[src/rtl/gcm_aes_input_sequencer.sv]
// Sequences one GCM instance into the core: captures key/IV/sizes, then
// forwards AAD blocks followed by plaintext blocks with per-block flags.
module gcm_aes_input_sequencer #(
   parameter int unsigned SIZE_W = 64
) (
   input  logic              clk,
   input  logic              rst,
   input  logic              cfg_valid,
   output logic              cfg_ready,
   input  logic [0:127]      cfg_key,
   input  logic [0:95]       cfg_iv,
   input  logic [0:SIZE_W-1] cfg_aad_blocks,
   input  logic [0:SIZE_W-1] cfg_pt_blocks,
   input  logic              in_valid,
   output logic              in_ready,
   input  logic [0:127]      in_data,
   output logic              o_valid,
   output logic              o_new_instance,
   output logic              o_pt_instance,
   output logic [0:127]      o_cipher_key,
   output logic [0:95]       o_iv,
   output logic [0:127]      o_aad,
   output logic [0:127]      o_plain_text,
   output logic [0:SIZE_W-1] o_aad_size,
   output logic [0:SIZE_W-1] o_plain_text_size,
   output logic              o_instance_done
);

   localparam int unsigned BLK_W = 128;
   localparam int unsigned IV_W  = 96;

   typedef enum logic [1:0] {S_IDLE, S_AAD, S_PT, S_DONE} state_t;

   state_t             r_state, w_state_nxt;
   logic [SIZE_W-1:0]  r_aad_cnt, w_aad_cnt_nxt;
   logic [SIZE_W-1:0]  r_pt_cnt, w_pt_cnt_nxt;
   logic               r_first, w_first_nxt;
   logic               r_valid, w_valid_nxt;
   logic               r_new, w_new_nxt;
   logic               r_pt, w_pt_nxt;
   logic [BLK_W-1:0]   r_aad, w_aad_nxt;
   logic [BLK_W-1:0]   r_plain, w_plain_nxt;
   logic               r_done, w_done_nxt;
   logic [BLK_W-1:0]   r_key;
   logic [IV_W-1:0]    r_iv;
   logic [SIZE_W-1:0]  r_aad_size;
   logic [SIZE_W-1:0]  r_pt_size;
   logic               w_cfg_fire;

   assign cfg_ready  = (r_state == S_IDLE) && !rst;
   assign in_ready   = (r_state == S_AAD) || (r_state == S_PT);
   assign w_cfg_fire = cfg_valid && (r_state == S_IDLE);

   // Next-state and next-output logic
   always_comb begin
      w_state_nxt   = r_state;
      w_aad_cnt_nxt = r_aad_cnt;
      w_pt_cnt_nxt  = r_pt_cnt;
      w_first_nxt   = r_first;
      w_valid_nxt   = 1'b0;
      w_new_nxt     = 1'b0;
      w_pt_nxt      = 1'b0;
      w_aad_nxt     = '0;
      w_plain_nxt   = '0;
      w_done_nxt    = 1'b0;
      case (r_state)
         S_IDLE: begin
            if (cfg_valid) begin
               w_aad_cnt_nxt = cfg_aad_blocks;
               w_pt_cnt_nxt  = cfg_pt_blocks;
               w_first_nxt   = 1'b1;
               if (cfg_aad_blocks != '0) begin
                  w_state_nxt = S_AAD;
               end else if (cfg_pt_blocks != '0) begin
                  w_state_nxt = S_PT;
               end else begin
                  // Empty instance: emit a single blank block so a tag is still produced
                  w_state_nxt = S_DONE;
                  w_valid_nxt = 1'b1;
                  w_new_nxt   = 1'b1;
                  w_first_nxt = 1'b0;
               end
            end
         end
         S_AAD: begin
            if (in_valid) begin
               w_valid_nxt = 1'b1;
               w_new_nxt   = r_first;
               w_first_nxt = 1'b0;
               w_aad_nxt   = in_data;
               if (r_aad_cnt != '0) w_aad_cnt_nxt = r_aad_cnt - SIZE_W'(1);
               if (r_aad_cnt <= SIZE_W'(1)) begin
                  w_state_nxt = (r_pt_cnt != '0) ? S_PT : S_DONE;
               end
            end
         end
         S_PT: begin
            if (in_valid) begin
               w_valid_nxt = 1'b1;
               w_new_nxt   = r_first;
               w_first_nxt = 1'b0;
               w_pt_nxt    = 1'b1;
               w_plain_nxt = in_data;
               if (r_pt_cnt != '0) w_pt_cnt_nxt = r_pt_cnt - SIZE_W'(1);
               if (r_pt_cnt <= SIZE_W'(1)) w_state_nxt = S_DONE;
            end
         end
         S_DONE: begin
            w_done_nxt  = 1'b1;
            w_state_nxt = S_IDLE;
         end
         default: w_state_nxt = S_IDLE;
      endcase
   end

   // State, counters, captured config and registered outputs
   always_ff @(posedge clk or posedge rst) begin
      if (rst) begin
         r_state    <= S_IDLE;
         r_aad_cnt  <= '0;
         r_pt_cnt   <= '0;
         r_first    <= 1'b0;
         r_valid    <= 1'b0;
         r_new      <= 1'b0;
         r_pt       <= 1'b0;
         r_aad      <= '0;
         r_plain    <= '0;
         r_done     <= 1'b0;
         r_key      <= '0;
         r_iv       <= '0;
         r_aad_size <= '0;
         r_pt_size  <= '0;
      end else begin
         r_state   <= w_state_nxt;
         r_aad_cnt <= w_aad_cnt_nxt;
         r_pt_cnt  <= w_pt_cnt_nxt;
         r_first   <= w_first_nxt;
         r_valid   <= w_valid_nxt;
         r_new     <= w_new_nxt;
         r_pt      <= w_pt_nxt;
         r_aad     <= w_aad_nxt;
         r_plain   <= w_plain_nxt;
         r_done    <= w_done_nxt;
         if (w_cfg_fire) begin
            r_key      <= cfg_key;
            r_iv       <= cfg_iv;
            r_aad_size <= cfg_aad_blocks;
            r_pt_size  <= cfg_pt_blocks;
         end
      end
   end

   assign o_valid           = r_valid;
   assign o_new_instance    = r_new;
   assign o_pt_instance     = r_pt;
   assign o_aad             = r_aad;
   assign o_plain_text      = r_plain;
   assign o_instance_done   = r_done;
   assign o_cipher_key      = r_key;
   assign o_iv              = r_iv;
   assign o_aad_size        = r_aad_size;
   assign o_plain_text_size = r_pt_size;

endmodule
[config.mk]
export PLATFORM = asap7
export DESIGN_NAME = gcm_aes_input_sequencer
export DESIGN_NICKNAME = d
export VERILOG_FILES = /design/src/rtl/gcm_aes_input_sequencer.sv
export SDC_FILE = /design/constraint.sdc
export NUM_CORES = 2
export LEC_CHECK = 0
export ABC_AREA = 1
export ABC_CLOCK_PERIOD_IN_PS = 5350
export BUFFER_PORTS_ARGS = -buffer_cell BUFx2_ASAP7_75t_R
export CAP_MARGIN = 20
export CORE_MARGIN = 2
export CORE_UTILIZATION = 35
export CORNER = WC
export CTS_CLUSTER_SIZE = 28
export DETAILED_ROUTE_END_ITERATION = 10
export PLACE_DENSITY_LB_ADDON = 0.25
export SLEW_MARGIN = 20
export SYNTH_ARGS = -nofsm -noshare
export SYNTH_HDL_FRONTEND = slang
export SYNTH_SLANG_ARGS = --single-unit
[constraint.sdc]
# times in ps, capacitances in fF
create_clock -name clk -period 5350 [get_ports clk]
set_clock_uncertainty 10 [all_clocks]
set_input_delay 1070 -clock clk [delete_from_list [all_inputs] [get_ports clk]]
set_output_delay 1070 -clock clk [all_outputs]
set_load 1 [all_outputs]
==> summary.txt <==
Pwr
  • Clock share of power: 0.170
  • LEAKAGE: 6.22 uW
  • VDD IR-drop max: 0.478 mV
  • Switching portion of total power: 0.391
  • Pwr/cell area: approximately 910 nW/um^2
  • Comb pwr share: 0.464
  • Seq pwr share: 0.366
  • NetSw: 239 uW
  • P_int: ~370 uW

Final layout
  • FILL cells: about 8.0k
  • Layout Nets: 6060
  • Share of post-route cells with drive strength above 1: 0.249
  • Multi-input logic area: 202 sq um
  • Ant diodes: 0
  • Design area: a little under 700 sq um
  • Layout area overhead: 26.7%
  • Most common cell after layout, fill and taps aside: BUFx2
  • Seq. cell area: 282 sq um
  • Most frequent cells in the layout: BUFx2 (1109), DFFASRHQNx1 (743), TIEHIx1 (743), INVx1 (738), NOR2x1 (683)

STA
  • Fin crit share: 0.418
  • Final hold violation count: 0
  • Headroom to the max-slew limit: 0.183
  • RSZ-0062 raised after global routing: false
  • FMAX: approximately 450 MHz
  • Worst Max-Slew Pin Slew: about 260 ps
  • Setup_tns: 0 ps
  • Crit path time final: 2237 ps
  • Worst Hold Slack: about 74 ps
  • Max-slew violation count: 0
  • Count of final setup violators: 0

Synth
  • Register area share after synthesis: 0.530
  • Yosys cell types: 33
  • Instance count of the mapped netlist: roughly 3.8k
  • Yosys reg bits: between 700 and 800
  • Mapped Area: around 530 sq um
  • Syn avg cell area: 0.139 sq um
  • YS warnings: 1

Drt
  • Final ANT Viol Nets: 0
  • Post-DR wirelength/cell: 2.86 microns
  • Number of vias per cell: between 6 and 7
  • Via count: 39.8k
  • 1st-iter DRT viols: 949
  • DRC Markers: 0
  • TritonRoute pass-1 iters: 4
  • Final wirelength: approximately 17000 microns

Floorplanning
  • Core Box Area: 1500 sq um
  • Die width: about 43 microns
  • Starting Density: 0.354
  • Die Area: roughly 1800 sq um
  • Chip Height: 43.0 microns
  • Cell row count: around 140
  • I/O pin total: 1098

Clock network
  • CTS resizes: 0
  • Clock Path Buffers: 3
  • Worst-skew pair later-pin latency: about 150 ps
  • Number of CTS-inserted buffers: 46
  • Post-CTS setup buffer count: 0
  • Reg clk slew, reported paths: ~23 ps
  • Htree depth: 2
  • Clk sink count: about 740
  • CTS Hold Bufs: 0
  • CTS tree: built
  • CTS Root Cell: BUFx8

Run
  • MaxCap Viol Count: 0

Setup path
  • Startpoint Class: primary input
  • Crit end category: output port
  • Required @ worst endpoint: around 4300 ps
  • Worst Path Max Fanout: 2
  • WS Path Type: primary input to output port
  • CP arrival: 1157 ps

Run status
  • Status: finished, final reports clean

Placement
  • Port bufs: approximately 1.1k
  • Placer Congestion: 0.585
  • Hpwl dp: around 14000 microns
  • DP Area: 644 sq um

GRT
  • M2 usage: 0.215
  • Vias in the first global route: roughly 35k
  • Busiest layer in global routing: M2
  • Tot GR Track Use: 0.107
  • Largest net degree at the start of global routing: ~100
  • Global route overflow: 0
  • First-pass GRT wire length: roughly 24000 microns
  • GR M4 Demand/Resource: 0.0640
  • M3 Track Usage GR: 0.192

Hold path
  • Worst hold-check path type: flip-flop to flip-flop
[per-layer routing]
metal / part of all wire / routed length (microns) / up-vias
M7: 0 / 0 / -
M3: 0.43 / 7270 / 2711
M5: 0.10 / 1780 / 8
M6: 0.00012 / 2 / 0
M4: 0.14 / 2380 / 948
M1: - / - / 14464
M2: 0.33 / 5650 / 21690
[power by group through the flow]
stage,clock [uW],combinational [uW],sequential [uW]
global route,109,302,227
finish,104,285,224
floorplan,0,204,224
CTS,105,278,224
global placement,0,275,226
detailed placement,0,278,226
[layout make-up]
cell class,instances,share of cell area
Tie cell,743,0.0483
Sequential cell,743,0.418
Multi-Input combinational cell,2133,0.301
Clock buffer,65,0.0253
Inverter,743,0.0485
Tap cell,358,0.0155
Timing Repair Buffer,1166,0.139
Clock inverter,20,0.00444
[registers in the layout (all words and copies together) (netlist names)]
name and cells:
o_plain_text_size 64, o_plain_text 128, r_pt_cnt 64, o_iv 96
o_pt_instance 1, o_aad_size 64, o_aad 128, o_cipher_key 128
r_aad_cnt 64, o_valid 1, r_state 2, r_first 1
o_new_instance 1, o_instance_done 1
[kinds of logic after synthesis]
logic type             share of synthesized area
other                                  0.0000823
XOR/XNOR                                  0.0118
buffers and inverters                     0.0890
AO/OA/AOI/OAI                              0.132
AND/OR/NAND/NOR                            0.237
flip-flops                                 0.530
[stage by stage]
step                setup slack [ps]  total power [uW]  utilization  cells
detailed placement              3113               503        0.429   5857
finish                          3113               613        0.448   5971
floorplan                        606               429            -   4555
global placement                3112               501        0.429   5855
CTS                             3113               608        0.443   5942
global route                    3109               638        0.448   5971
[worst max-delay path, stage by stage]
cell	delay [ps]
BUFx2	29
NOR2x1	20
BUFx2	38
[Yosys cell counts (all sizes together)]
cell       number  area (sq um)
OAI21         138          16.1
OR2             6         0.525
OA22            2         0.292
OR3             8         0.700
OAI22           5         0.729
DFFASRHQN     743           282
AOI211          1         0.175
INV           743          32.5
AO32            7         0.816
NOR3           23          3.69
OR4             8         0.816
AND3          280          24.5
AOI21          72          8.40
AND5            2         0.233
AO21          466          40.8
NAND2         255          23.1
XNOR2           5         0.802
NAND3          29          4.65
XOR2           34          5.45
AND2           63          5.51
TIEHI           1        0.0437
BUF           193          14.8
NOR2          688          60.4
AOI22          11          1.60
AND4           17          1.74
OA21           13          1.33
[final timing paths]
kind	startpoint	to	slack (ps)	cells after the start
max in group asynchronous	rst	o_aad[60]$_DFF_PP0_	3844	7
min in group asynchronous	rst	o_plain_text_size[35]$_DFFE_PP0P_	941	2
hold / removal	r_pt_cnt[43]$_DFFE_PP0P_	r_pt_cnt[43]$_DFFE_PP0P_	74	1
hold reg to reg	r_pt_cnt[43]$_DFFE_PP0P_	r_pt_cnt[43]$_DFFE_PP0P_	74	1
setup reg to reg	r_state[0]$_DFFE_PP0P_	o_plain_text[48]$_DFF_PP0_	4382	9
setup / recovery	rst	cfg_ready	3113	3
Note: power is estimated with default switching activity, not from simulation.
